==> src/rtl/l1_load_miss_queue.sv <==
// ---------------------------------------------------------------------------
// l1_load_miss_queue
//
// Purpose:
//    Holds the outstanding L1 data-cache load misses between the tag lookup
//    and the L2 request interface. Misses to the same line from different
//    strands share one entry. Each unique line is sent to L2 once, using a
//    valid/ready handshake. When L2 returns the fill, this block writes the
//    tag update (way, tag, set) and pulses a wake-up mask for every strand
//    that was waiting on that line.
//
// Ports:
//    clk                      rising-edge clock
//    reset                    synchronous, active-high reset
//    request_i                load miss this cycle
//    request_addr             26-bit line address (set in low bits, tag above)
//    request_way              victim way for the fill
//    request_strand           strand that missed
//    l2_req_valid_o           L2 fill request valid
//    l2_req_ready_i           L2 accepts the request this cycle
//    l2_req_addr_o            line address of the request
//    l2_req_way_o             victim way of the request
//    l2_req_id_o              entry index, echoed back by L2
//    l2_rsp_valid_i           fill complete for entry l2_rsp_id_i
//    l2_rsp_id_i              entry being completed
//    update_o                 tag/valid write strobe (one cycle after response)
//    update_way_o             way to write
//    update_tag_o             tag to write
//    update_set_o             set to write
//    load_complete_strands_o  one-cycle wake-up mask of strands
// ---------------------------------------------------------------------------

`ifndef L1_SET_INDEX_WIDTH
`define L1_SET_INDEX_WIDTH 6
`endif

`ifndef L1_TAG_WIDTH
`define L1_TAG_WIDTH (26 - `L1_SET_INDEX_WIDTH)
`endif

module l1_load_miss_queue #(
   parameter int NUM_ENTRIES = 4
) (
   input  logic                             clk,
   input  logic                             reset,
   input  logic                             request_i,
   input  logic [25:0]                      request_addr,
   input  logic [1:0]                       request_way,
   input  logic [$clog2(NUM_ENTRIES)-1:0]   request_strand,
   output logic                             l2_req_valid_o,
   input  logic                             l2_req_ready_i,
   output logic [25:0]                      l2_req_addr_o,
   output logic [1:0]                       l2_req_way_o,
   output logic [$clog2(NUM_ENTRIES)-1:0]   l2_req_id_o,
   input  logic                             l2_rsp_valid_i,
   input  logic [$clog2(NUM_ENTRIES)-1:0]   l2_rsp_id_i,
   output logic                             update_o,
   output logic [1:0]                       update_way_o,
   output logic [`L1_TAG_WIDTH-1:0]         update_tag_o,
   output logic [`L1_SET_INDEX_WIDTH-1:0]   update_set_o,
   output logic [NUM_ENTRIES-1:0]           load_complete_strands_o
);

   localparam int IDW  = $clog2(NUM_ENTRIES);
   localparam int SETW = `L1_SET_INDEX_WIDTH;

   typedef enum logic [1:0] {
      FREE    = 2'd0,
      PENDING = 2'd1,
      ISSUED  = 2'd2
   } entry_state_t;

   entry_state_t            state_q   [NUM_ENTRIES];
   logic [25:0]             addr_q    [NUM_ENTRIES];
   logic [1:0]              way_q     [NUM_ENTRIES];
   logic [NUM_ENTRIES-1:0]  waiting_q [NUM_ENTRIES];

   logic [IDW-1:0]          issue_ptr_q;
   logic                    locked_q;
   logic [IDW-1:0]          locked_id_q;

   logic                    update_q;
   logic [1:0]              update_way_q;
   logic [25:0]             update_addr_q;
   logic [NUM_ENTRIES-1:0]  complete_mask_q;

   logic [NUM_ENTRIES-1:0]  strand_onehot;
   logic [NUM_ENTRIES-1:0]  pending_vec;
   logic                    match_found;
   logic [IDW-1:0]          match_idx;
   logic                    free_found;
   logic [IDW-1:0]          free_idx;
   logic                    rr_found;
   logic [IDW-1:0]          rr_idx;
   logic [IDW-1:0]          rr_cand;
   logic                    issue_valid;
   logic [IDW-1:0]          sel_idx;
   logic                    issue_fire;
   logic [IDW-1:0]          next_issue_ptr;
   logic                    merge_hit;
   logic                    alloc_hit;
   logic                    retire_merge;

   // Decode the requesting strand into a one-hot bit and collect which
   // entries are waiting to be sent to L2.
   always_comb begin
      strand_onehot = '0;
      strand_onehot[request_strand] = 1'b1;
      pending_vec = '0;
      for (int i = 0; i < NUM_ENTRIES; i++) begin
         pending_vec[i] = (state_q[i] == PENDING);
      end
   end

   // Look for a live entry that already tracks this line. A live entry can
   // be PENDING or ISSUED. An entry retiring this cycle still counts as a
   // match, so a strand that misses on it joins the wake-up that is leaving.
   always_comb begin
      match_found = 1'b0;
      match_idx   = '0;
      for (int i = 0; i < NUM_ENTRIES; i++) begin
         if (!match_found && state_q[i] != FREE && addr_q[i] == request_addr) begin
            match_found = 1'b1;
            match_idx   = IDW'(i);
         end
      end
   end

   // Find the lowest-index free entry for allocation. An entry freed by a
   // response in this cycle becomes visible here only in the next cycle.
   always_comb begin
      free_found = 1'b0;
      free_idx   = '0;
      for (int i = 0; i < NUM_ENTRIES; i++) begin
         if (!free_found && state_q[i] == FREE) begin
            free_found = 1'b1;
            free_idx   = IDW'(i);
         end
      end
   end

   // Round-robin search for a PENDING entry, starting at issue_ptr and
   // wrapping around the entry array.
   always_comb begin
      rr_found = 1'b0;
      rr_idx   = '0;
      rr_cand  = '0;
      for (int k = 0; k < NUM_ENTRIES; k++) begin
         rr_cand = IDW'((int'(issue_ptr_q) + k) % NUM_ENTRIES);
         if (!rr_found && pending_vec[rr_cand]) begin
            rr_found = 1'b1;
            rr_idx   = rr_cand;
         end
      end
   end

   // The L2 request depends only on registered state. Once a request has
   // been shown and stalled, the locked index keeps it stable. Without the
   // lock, a newly allocated entry could win the round-robin search and
   // change the request while it is stalled. Outputs read zero when idle.
   always_comb begin
      issue_valid    = |pending_vec;
      sel_idx        = locked_q ? locked_id_q : rr_idx;
      issue_fire     = issue_valid && l2_req_ready_i;
      next_issue_ptr = (sel_idx == IDW'(NUM_ENTRIES - 1)) ? '0 : sel_idx + 1'b1;

      l2_req_valid_o = issue_valid;
      l2_req_addr_o  = issue_valid ? addr_q[sel_idx] : '0;
      l2_req_way_o   = issue_valid ? way_q[sel_idx]  : '0;
      l2_req_id_o    = issue_valid ? sel_idx         : '0;

      merge_hit    = request_i && match_found;
      alloc_hit    = request_i && !match_found && free_found;
      retire_merge = merge_hit && l2_rsp_valid_i && (match_idx == l2_rsp_id_i);
   end

   // Per-entry state update. A response frees its entry and clears its
   // mask, and it wins over a merge into the same entry. That merged strand
   // is woken through the registered response mask below. Acceptance and
   // response always hit different entries, because only ISSUED entries are
   // completed and only PENDING entries are accepted.
   always_ff @(posedge clk) begin
      if (reset) begin
         for (int i = 0; i < NUM_ENTRIES; i++) begin
            state_q[i]   <= FREE;
            addr_q[i]    <= '0;
            way_q[i]     <= '0;
            waiting_q[i] <= '0;
         end
         issue_ptr_q <= '0;
         locked_q    <= 1'b0;
         locked_id_q <= '0;
      end else begin
         locked_q    <= issue_valid && !l2_req_ready_i;
         locked_id_q <= sel_idx;
         if (issue_fire) begin
            issue_ptr_q <= next_issue_ptr;
         end
         for (int i = 0; i < NUM_ENTRIES; i++) begin
            if (l2_rsp_valid_i && l2_rsp_id_i == IDW'(i)) begin
               state_q[i]   <= FREE;
               waiting_q[i] <= '0;
            end else begin
               if (issue_fire && sel_idx == IDW'(i)) begin
                  state_q[i] <= ISSUED;
               end
               if (alloc_hit && free_idx == IDW'(i)) begin
                  state_q[i]   <= PENDING;
                  addr_q[i]    <= request_addr;
                  way_q[i]     <= request_way;
                  waiting_q[i] <= strand_onehot;
               end
               if (merge_hit && match_idx == IDW'(i)) begin
                  waiting_q[i] <= waiting_q[i] | strand_onehot;
               end
            end
         end
      end
   end

   // Register the tag update and wake-up pulse one cycle after the
   // response. A strand that merges into the retiring entry in the same
   // cycle is added to the pulse here.
   always_ff @(posedge clk) begin
      if (reset) begin
         update_q        <= 1'b0;
         update_way_q    <= '0;
         update_addr_q   <= '0;
         complete_mask_q <= '0;
      end else if (l2_rsp_valid_i) begin
         update_q        <= 1'b1;
         update_way_q    <= way_q[l2_rsp_id_i];
         update_addr_q   <= addr_q[l2_rsp_id_i];
         complete_mask_q <= waiting_q[l2_rsp_id_i] |
                            (retire_merge ? strand_onehot : '0);
      end else begin
         update_q        <= 1'b0;
         update_way_q    <= '0;
         update_addr_q   <= '0;
         complete_mask_q <= '0;
      end
   end

   // Split the registered line address into the tag and set fields that
   // the tag memory write needs.
   always_comb begin
      update_o                = update_q;
      update_way_o            = update_way_q;
      update_tag_o            = update_addr_q[25:SETW];
      update_set_o            = update_addr_q[SETW-1:0];
      load_complete_strands_o = complete_mask_q;
   end

`ifndef SYNTHESIS
   logic strand_busy;

   // A strand is busy when some live entry already lists it as waiting.
   always_comb begin
      strand_busy = 1'b0;
      for (int i = 0; i < NUM_ENTRIES; i++) begin
         if (state_q[i] != FREE && waiting_q[i][request_strand]) begin
            strand_busy = 1'b1;
         end
      end
   end

   // Catch protocol misuse. A strand may have only one outstanding miss,
   // the queue must have room for a new line, and L2 may only complete
   // entries it was actually sent.
   always @(posedge clk) begin
      if (!reset) begin
         if (request_i) begin
            assert (!strand_busy)
               else $error("strand %0d already has an outstanding miss", request_strand);
            assert (match_found || free_found)
               else $error("miss with no matching and no free entry");
         end
         if (l2_rsp_valid_i) begin
            assert (state_q[l2_rsp_id_i] == ISSUED)
               else $error("response for entry %0d that is not issued", l2_rsp_id_i);
         end
      end
   end
`endif

endmodule

==> config.mk <==
export PLATFORM = asap7
export DESIGN_NAME = l1_load_miss_queue
export DESIGN_NICKNAME = d
export VERILOG_FILES = /design/src/rtl/l1_load_miss_queue.sv
export SDC_FILE = /design/constraint.sdc
export NUM_CORES = 1
export LEC_CHECK = 0
export BUFFER_PORTS_ARGS = -buffer_cell BUFx2_ASAP7_75t_R
export CELL_PAD_IN_SITES_DETAIL_PLACEMENT = 0
export CELL_PAD_IN_SITES_GLOBAL_PLACEMENT = 1
export CORE_MARGIN = 0.5
export CORE_UTILIZATION = 40
export CORNER = BC
export DETAILED_ROUTE_END_ITERATION = 6
export HOLD_SLACK_MARGIN = 15.0
export PLACE_DENSITY_LB_ADDON = 0.08
export SYNTH_ARGS = -nofsm -noshare
export SYNTH_HDL_FRONTEND = slang
export SYNTH_SLANG_ARGS = --single-unit
==> constraint.sdc <==
# times in ps, capacitances in fF
create_clock -name clk -period 780 [get_ports clk]
set_clock_uncertainty 15 [all_clocks]
set_input_delay 117 -clock clk [delete_from_list [all_inputs] [get_ports clk]]
set_output_delay 117 -clock clk [all_outputs]
set_load 2 [all_outputs]
==> reports/summary.md, run 1 <==
The flow ran to the end, and the final reports show no timing, DRC or antenna violations. The tools report the final hold violation count as 0. The HPWL after detailed placement is 3.35 mm. Leaving out fill and tap cells, the most frequent cell in the layout is DFFHQNx1_ASAP7_75t_R.

After synthesis, the netlist uses 39 different library cells. For this design, the CTS-stage hold fixing added 0 buffers. The longest clock path from root to sink contains 2 buffers. At the later pin of the worst-skew pair, clock insertion delay measures 66 ps. The run gives 23.4% as the share of total power in combinational logic. For the arrival time at the worst endpoint, the log shows 411 ps. The ratio of routed vias to standard cells is 8.61, and the total power density per cell area is 5860 nW/µm². The count of nets left with antenna violations once routing finished came out at 0. The synthesized netlist devotes 29.7% of its cell area to compound gates. The worst setup path is captured at an output pin. The run gives 13.6% as the global-route usage over all layers.

The tools report the number of pins exceeding their max-slew limit in the final report as 0. The critical path in this run is classified as register to output pin. After synthesis the netlist holds a flip-flop and latch count of 174. In this run the cell area of the synthesized design comes to 161 µm². After synthesis, the mean cell area works out to 0.122 µm². The clock transition at the registers of the reported paths works out to 14 ps. The tools report the global placement routability congestion as 0.635. Buffers added to address setup during post-CTS repair amount to 0. Including well taps, the total number of placed cells is 1456. The number of global-route vias before repair was 10711. Summed over all layers, the global routing overflow is 0.

The tools report the share of power burned in the clock network as 36.7%. Buffers inserted during clock tree synthesis total 17. Number of DRC violations after detailed-routing iteration 0: 370. STA classifies the critical path startpoint as a register. Entering global routing, the biggest net connects 89 pins. Signal routing reaches up to M5. The run gives 1840 MHz as the maximum clock frequency. Once the floorplan was initialized, standard cells occupied 40.3% of the core. Measured against its own limit, the worst slew margin works out to 25.3%. The run gives 12818 as the vias after detailed routing. In this run, post-CTS repair resized a total of 0 instances. The tools report the routed wire length on M3 as 2.39 mm. The total negative slack for setup checks is 0 ps. The area overhead of the layout relative to synthesis came out at 5.54%. The M4 wire length was 387 µm; the post-detailed-route DRC marker count was 0. The number of H-tree levels is 4, and the adder and majority gate portion of the synthesized area is 0%. The logs give 101 for the top-level port count and 39.8% for the part of the power in registers. The die is 21.1 µm wide. The number of max-cap violations was 0; the average routed wire per standard cell was 3.37 µm. The run gives 0.000300 W as the power spent charging and discharging nets. Final worst-path cycle share: 69.6%. VDD sags by at most 1.91 mV. The tools report the final hold slack as 31.8 ps.

For this design the static power due to leakage is 117 nW. The leading register cell type out of synthesis was DFFHQNx1_ASAP7_75t_R. Setup violations remaining at the end of the flow were counted as 0. Of all nets on the critical path, the largest fanout is 42.

The floorplan has 74 rows. When the netlist entered floorplanning its net count stood at 1362. The biggest area consumer among synthesized cells is DFFHQNx1_ASAP7_75t_R. The repair_antennas step left the layout with diodes totalling 0.

The switching portion of total power was 30.1%. The share of flip-flops with an asynchronous set or reset after synthesis came out at 0%. For the pin with the worst max-slew slack, the measured transition is 239 ps.

The post-route netlist has 38.3% of its cells at a drive strength greater than 1. Cell internal power was estimated by the tool at 0.000697 W. For the die area, the log shows 445 µm².

The routed length on M2 was 2.15 mm; the die height was 21.1 µm. By area the synthesized netlist is led by DFFHQNx1_ASAP7_75t_R 31%, OA211x2_ASAP7_75t_R 8.0%, NAND2x1_ASAP7_75t_R 7.6%. The total number of nets in the final design was 1364; the post-synthesis sequential area ratio was 31.4%. CTS placed an instance of BUFx4_ASAP7_75t_R at the clock tree root. The total iterations of the first detailed-routing run is 4, and the wire length of the first global-routing pass is 7.03 mm. Summing the areas of all and, or, nand and nor instances in the mapped netlist gives 22.2% of the synthesized area. The cell count after synthesis came out at 1325. The main combinational cell family by area after synthesis is compound AO/OA/AOI/OAI gates. Counting I/O delays and the setup requirement, the final critical path takes 543 ps.

Setup repair after global routing left no endpoint under its margin. After floorplanning, the core was sized to cover 400 µm². Once placement finished, the instance area stood at 164 µm². The kind of path behind the tightest hold check was register to register. In the layout the commonest cells are 174 x DFFHQNx1_ASAP7_75t_R, 154 x INVx1_ASAP7_75t_R, 140 x NAND2x1_ASAP7_75t_R.

TritonCTS built the clock tree. The finished cells cover 170 µm². Once layout is complete, the cells apart from fillers number 1488.

STA puts the critical path data required time at 648 ps. The total clock sinks is 174, and the fraction of post-synthesis cell area in the top cell type by area is 31.4%. The number of synthesis warnings came out at 1. The tools report the wire length after detailed routing as 5.01 mm. The synthesized netlist devotes 6.16% of its cell area to XOR and XNOR gates.

The count of buffers from port buffering works out to 100.
cell families (layout without fill, tap and decap cells):
logic type             count (synthesis)  in the layout
flip-flops                           174            174
XOR/XNOR                              62             62
AND/OR/NAND/NOR                      381            381
buffers and inverters                280            295
AO/OA/AOI/OAI                        428            428
per-stage QoR:
| stage | total power, W | setup slack, ps | utilization, % |
|---|---|---|---|
| finish | 0.000997 | 237 | 42.5 |
| global route | 0.00102 | 227 | 42.5 |
| CTS | 0.000997 | 256 | 42.5 |
| detailed placement | 0.000638 | 283 | 40.9 |
| global placement | 0.000638 | 283 | 40.8 |
| floorplan | 0.000596 | 394 | - |
power groups by stage:
stage | logic [W] | clock network, W | registers (W)
6_report | 0.000233 | 0.000366 | 0.000397
5_1_grt | 0.000242 | 0.000379 | 0.000398
4_1_cts | 0.000231 | 0.000369 | 0.000397
3_5_place_dp | 0.000230 | 0 | 0.000408
3_3_place_gp | 0.000230 | 0 | 0.000408
2_1_floorplan | 0.000200 | 0 | 0.000396
cell type report:
cell class                 count  area (µm²)
fill                        2063         230
timing repair buffer         108        8.22
clock inverter                 8       0.642
clock buffer                  24        5.90
tap                          148        4.32
inverter                     155        6.79
sequential                   174        50.7
multi-input combinational    871        93.7
final timing paths:
| path | start | end | slack, ps | depth (start not counted) |
|---|---|---|---|---|
| setup / recovery | state_q[2][0] | l2_req_addr_o[6] | 237 | 9 |
| hold / removal | waiting_q[0][0] | waiting_q[0][0] | 32 | 2 |
| setup reg to reg | addr_q[1][14] | waiting_q[3][1] | 368 | 8 |
| hold reg to reg | waiting_q[0][0] | waiting_q[0][0] | 32 | 2 |
per-layer routing:
metal,vias up,global-route usage [%]
M1,4617,-
M2,7348,34.2
M3,763,26.7
M4,90,2.81
M5,0,2.56
M6,0,0
M7,-,0
worst max-delay path, stage by stage, from the launching register on:
cell and delay (ps):
DFFHQNx1_ASAP7_75t_R 44, INVx1_ASAP7_75t_R 16, AND3x1_ASAP7_75t_R 15, OA21x2_ASAP7_75t_R 16, AO221x1_ASAP7_75t_R 24, AO21x2_ASAP7_75t_R 38
BUFx3_ASAP7_75t_R 40, OA211x2_ASAP7_75t_R 55, OA21x2_ASAP7_75t_R 18, BUFx2_ASAP7_75t_R 16
registers in the layout, summed over array words and instances (netlist names):
register and flops:
waiting_q 16, locked_q 1, way_q 8, load_complete_strands_o 4, state_q 8, locked_id_q 2
update_way_o 2, issue_ptr_q 2, update_o 1, update_addr_q 26, addr_q 104
cells in the mapped netlist (all sizes together), types with 5 or more instances:
cell,instances
DFFHQN,174
INV,155
NAND2,140
BUF,125
OA211,111
OA21,110
AO21,91
AND3,87
XOR2,62
AND4,49
OAI21,34
OR2,30
OAI22,28
AND2,20
AO32,18
AND5,17
OR3,13
NOR2,10
NAND3,9
AOI22,8
OA22,8
AOI21,6
AO22,5
OR4,5
(Power assumes the default switching activity.)
==> run 2: changes to the inputs <==
==> constraint.sdc (replaced) <==
# times in ps, capacitances in fF
create_clock -name clk -period 440 [get_ports clk]
set_clock_uncertainty 15 [all_clocks]
set_input_delay 66 -clock clk [delete_from_list [all_inputs] [get_ports clk]]
set_output_delay 66 -clock clk [all_outputs]
set_load 2 [all_outputs]
==> run 2 against run 1 <==
Effect of this change: register-to-register slack got worse by 270 ps; first-iteration DRC count fell by 31%; non-clock buffer count rose by 52; clock power rose by 59%; routed wire length rose by 1.1%; final cell count rose by 3.5%; combinational power rose by 85%; critical path type unchanged.
==> reports/summary.md, run 2 (synthesized netlist as in run 1, its figures left out) <==
Dividing the detail-routed via count by the number of cells gives 8.50. The critical path start-end classification is register to output pin. The worst setup slack after layout was 9.34 ps. The area growth from synthesis to layout is 7.81%. Of all nets on the critical path, the largest fanout is 63. The register with the most flip-flops in the layout has 104 of them. For this run, the slowest stage of the critical path takes 46 ps. The number of pins exceeding their max-slew limit in the final report was 0. The clock reaches the later pin of the worst-skew pair after 69 ps.

The count of buffers from port buffering is 100. The smallest clock period supported by the final layout is computed as 431 ps. The clock passes through at most 2 buffers.

For the pin with the worst max-slew slack, the measured transition is 204 ps. In this run the core area contains 74 standard-cell rows. For this run, the post-layout net count is 1416. Of the available clock period, the critical path in the final layout requires 97.9%. The total negative slack for setup checks was 0 ps; the horizontal die dimension was 21.1 µm. Before antenna repair, the detailed router went through 4 iterations. After filler insertion, the fill cell instance count of the layout stands at 2125. For this block, the via count after detailed routing is 13095. Leaving out fill and tap cells, the most frequent cell in the layout is DFFHQNx1_ASAP7_75t_R. The analysis attributes to cell leakage a power of 120 nW. Summed over all nets, wire length on M3 after detailed routing comes to 2.42 mm.

Net switching is 30.3% of the power. For the share of power burned in the clock network, the log shows 33.9%. The flow ran to the end, and the final reports show no timing, DRC or antenna violations. The die area is 445 µm², and the number of H-tree levels is 4.

The run gives 25.1% as the share of total power in combinational logic. The cell sitting at the root of the clock tree is a BUFx4_ASAP7_75t_R. The tools report the core box area as 400 µm². Across the VDD grid, the largest voltage drop is 2.98 mV. Routability-driven placement finished with a final weighted congestion of 0.630. After clock tree synthesis, the clock-pin slew on the worst setup and hold paths is 13 ps. The headroom to the max-slew limit was 36.1%.

Cells with a size suffix above 1 make up 40.6% of the layout. Final antenna-violating net count: 0. Final hold analysis gives a worst-case slack of 21.7 ps. The number of DRC violations after detailed-routing iteration 0 is 255. The total power density per cell area came out at 9860 nW/µm². Detailed routing placed a total of 447 µm of wire on M4. Sequential cells burn 41.0% of the power. The number of global-route vias before repair was 10955. The largest registers in the layout are addr_q: 104 flops, update_addr_q: 26 flops, waiting_q: 16 flops. The die height works out to 21.1 µm. TritonCTS built the clock tree. Arrival time at the worst endpoint: 350 ps. The run gives 0 as the final hold violation count. The first global-routing pass estimated 7.12 mm of wire. At the placement stage, the worst setup path has a slack of 59.5 ps.

For the starting density of the core, the log shows 40.3%. For this run, design rule violations remaining after detail routing come to 0. Summing all non-filler instances in the final layout gives an area of 174 µm². In the final routing, the length of wire on M2 measures 2.13 mm. The number of clock buffers inserted by TritonCTS is 17. The type of destination of the critical path is an output pin. Setup repair after global routing left no endpoint under its margin. Setup violations remaining at the end of the flow were counted as 0. The placed instances occupy a cell area of 166 µm². Total clock sinks: 174. The signal on the critical path passes through INVx1, AND3x1, OA21x2, AO221x1, AO21x2, BUFx24, OA211x2, OA21x2, BUFx2. The path class of the tightest hold or removal check is input pin to register. In the layout the commonest cells are 174 x DFFHQNx1_ASAP7_75t_R, 154 x INVx1_ASAP7_75t_R, 140 x NAND2x1_ASAP7_75t_R, 140 x BUFx2_ASAP7_75t_R, 111 x OA211x2_ASAP7_75t_R.

Summed over all nets, the switching power comes to 0.000520 W. The pin count of the biggest net entering global routing is 86, and the global-route usage over all layers is 13.9%. Critical path data required time: 359 ps. The run gives 0 as the number of diodes added for antenna fixing.

Standard cell with the maximum stage delay on the critical path: OA211x2_ASAP7_75t_R. STA classifies the critical path startpoint as a register. The total overflow left after global routing is 0. After detailed routing, the total wire length is 5.07 mm. The run gives 0 as the post-cts gate resize count.

The run gives 43.5% as the core utilization of the finished layout. For this run, the top clock speed supported by timing is 2320 MHz. The cell occurring most often along the worst timing path is OA21x2_ASAP7_75t_R.

The run gives 0.00119 W as the internal portion of total power. The average routed wire per standard cell was 3.29 µm; the detailed placement HPWL was 3.46 mm. Counting flops per register, the top entry is addr_q. In this run the count of I/O pins placed on the die edge is 101. The number of max-cap violations came out at 0.
==> run 2: cell count changes in the layout (fill, tap and decap cells not counted), sizes merged <==
cell	previous run	this run
BUF	132	191
INV	163	156
==> run 2: worst max-delay path, delay by kind of cell, from the launching register on <==
family | cells | cell delay [ps]
flip-flops | 1 | 45
buffers and inverters | 3 | 55
AO/OA/AOI/OAI | 5 | 127
AND/OR/NAND/NOR | 1 | 14
==> run 2: cell type report <==
cell class                      count  area, µm²  area share, %
Inverter                          155       6.79           3.91
Clock inverter                      1     0.0729         0.0419
Tap cell                          148       4.32           2.48
Timing Repair Buffer              160       12.7           7.32
Multi-Input combinational cell    871       93.7           53.9
Sequential cell                   174       50.7           29.2
Clock buffer                       31       5.61           3.23
==> run 2: final timing paths <==
| kind | from | to | slack (ps) | depth (start not counted) |
|---|---|---|---|---|
| min | request_addr[14] | addr_q[1][14] | 22 | 2 |
| max reg2reg | addr_q[0][13] | addr_q[0][10] | 95 | 9 |
| max | state_q[2][0] | l2_req_addr_o[10] | 9 | 9 |
| min reg2reg | waiting_q[2][0] | waiting_q[2][0] | 31 | 2 |
==> run 2: per-stage QoR <==
| step | cells | total power [W] |
|---|---|---|
| 2_1_floorplan | 1325 | 0.00106 |
| 3_3_place_gp | 1474 | 0.00114 |
| 3_5_place_dp | 1474 | 0.00114 |
| 4_1_cts | 1538 | 0.00172 |
| 5_1_grt | 1540 | 0.00176 |
| 6_report | 1540 | 0.00171 |
==> run 2: per-layer routing <==
layer | up-vias | global-route usage [%] | part of all wire, %
M6 | 0 | 0 | 0
M1 | 4721 | - | -
M2 | 7464 | 34.1 | 42
M3 | 821 | 27.2 | 48
M5 | 0 | 2.23 | 1.4
M7 | - | 0 | 0
M4 | 89 | 4.09 | 8.8
==> run 2: timing repair <==
item                      4_1_cts  5_1_grt
setup buffers                   0        0
hold endpoints to repair      111        4
hold buffers                   32        2
==> run 2: power by group through the flow <==
stage	clock [W]	combinational, W	sequential (W)
2_1_floorplan	0	0.000355	0.000702
3_3_place_gp	0	0.000419	0.000722
3_5_place_dp	0	0.000417	0.000722
4_1_cts	0.000588	0.000425	0.000703
5_1_grt	0.000607	0.000445	0.000705
6_report	0.000582	0.000430	0.000703
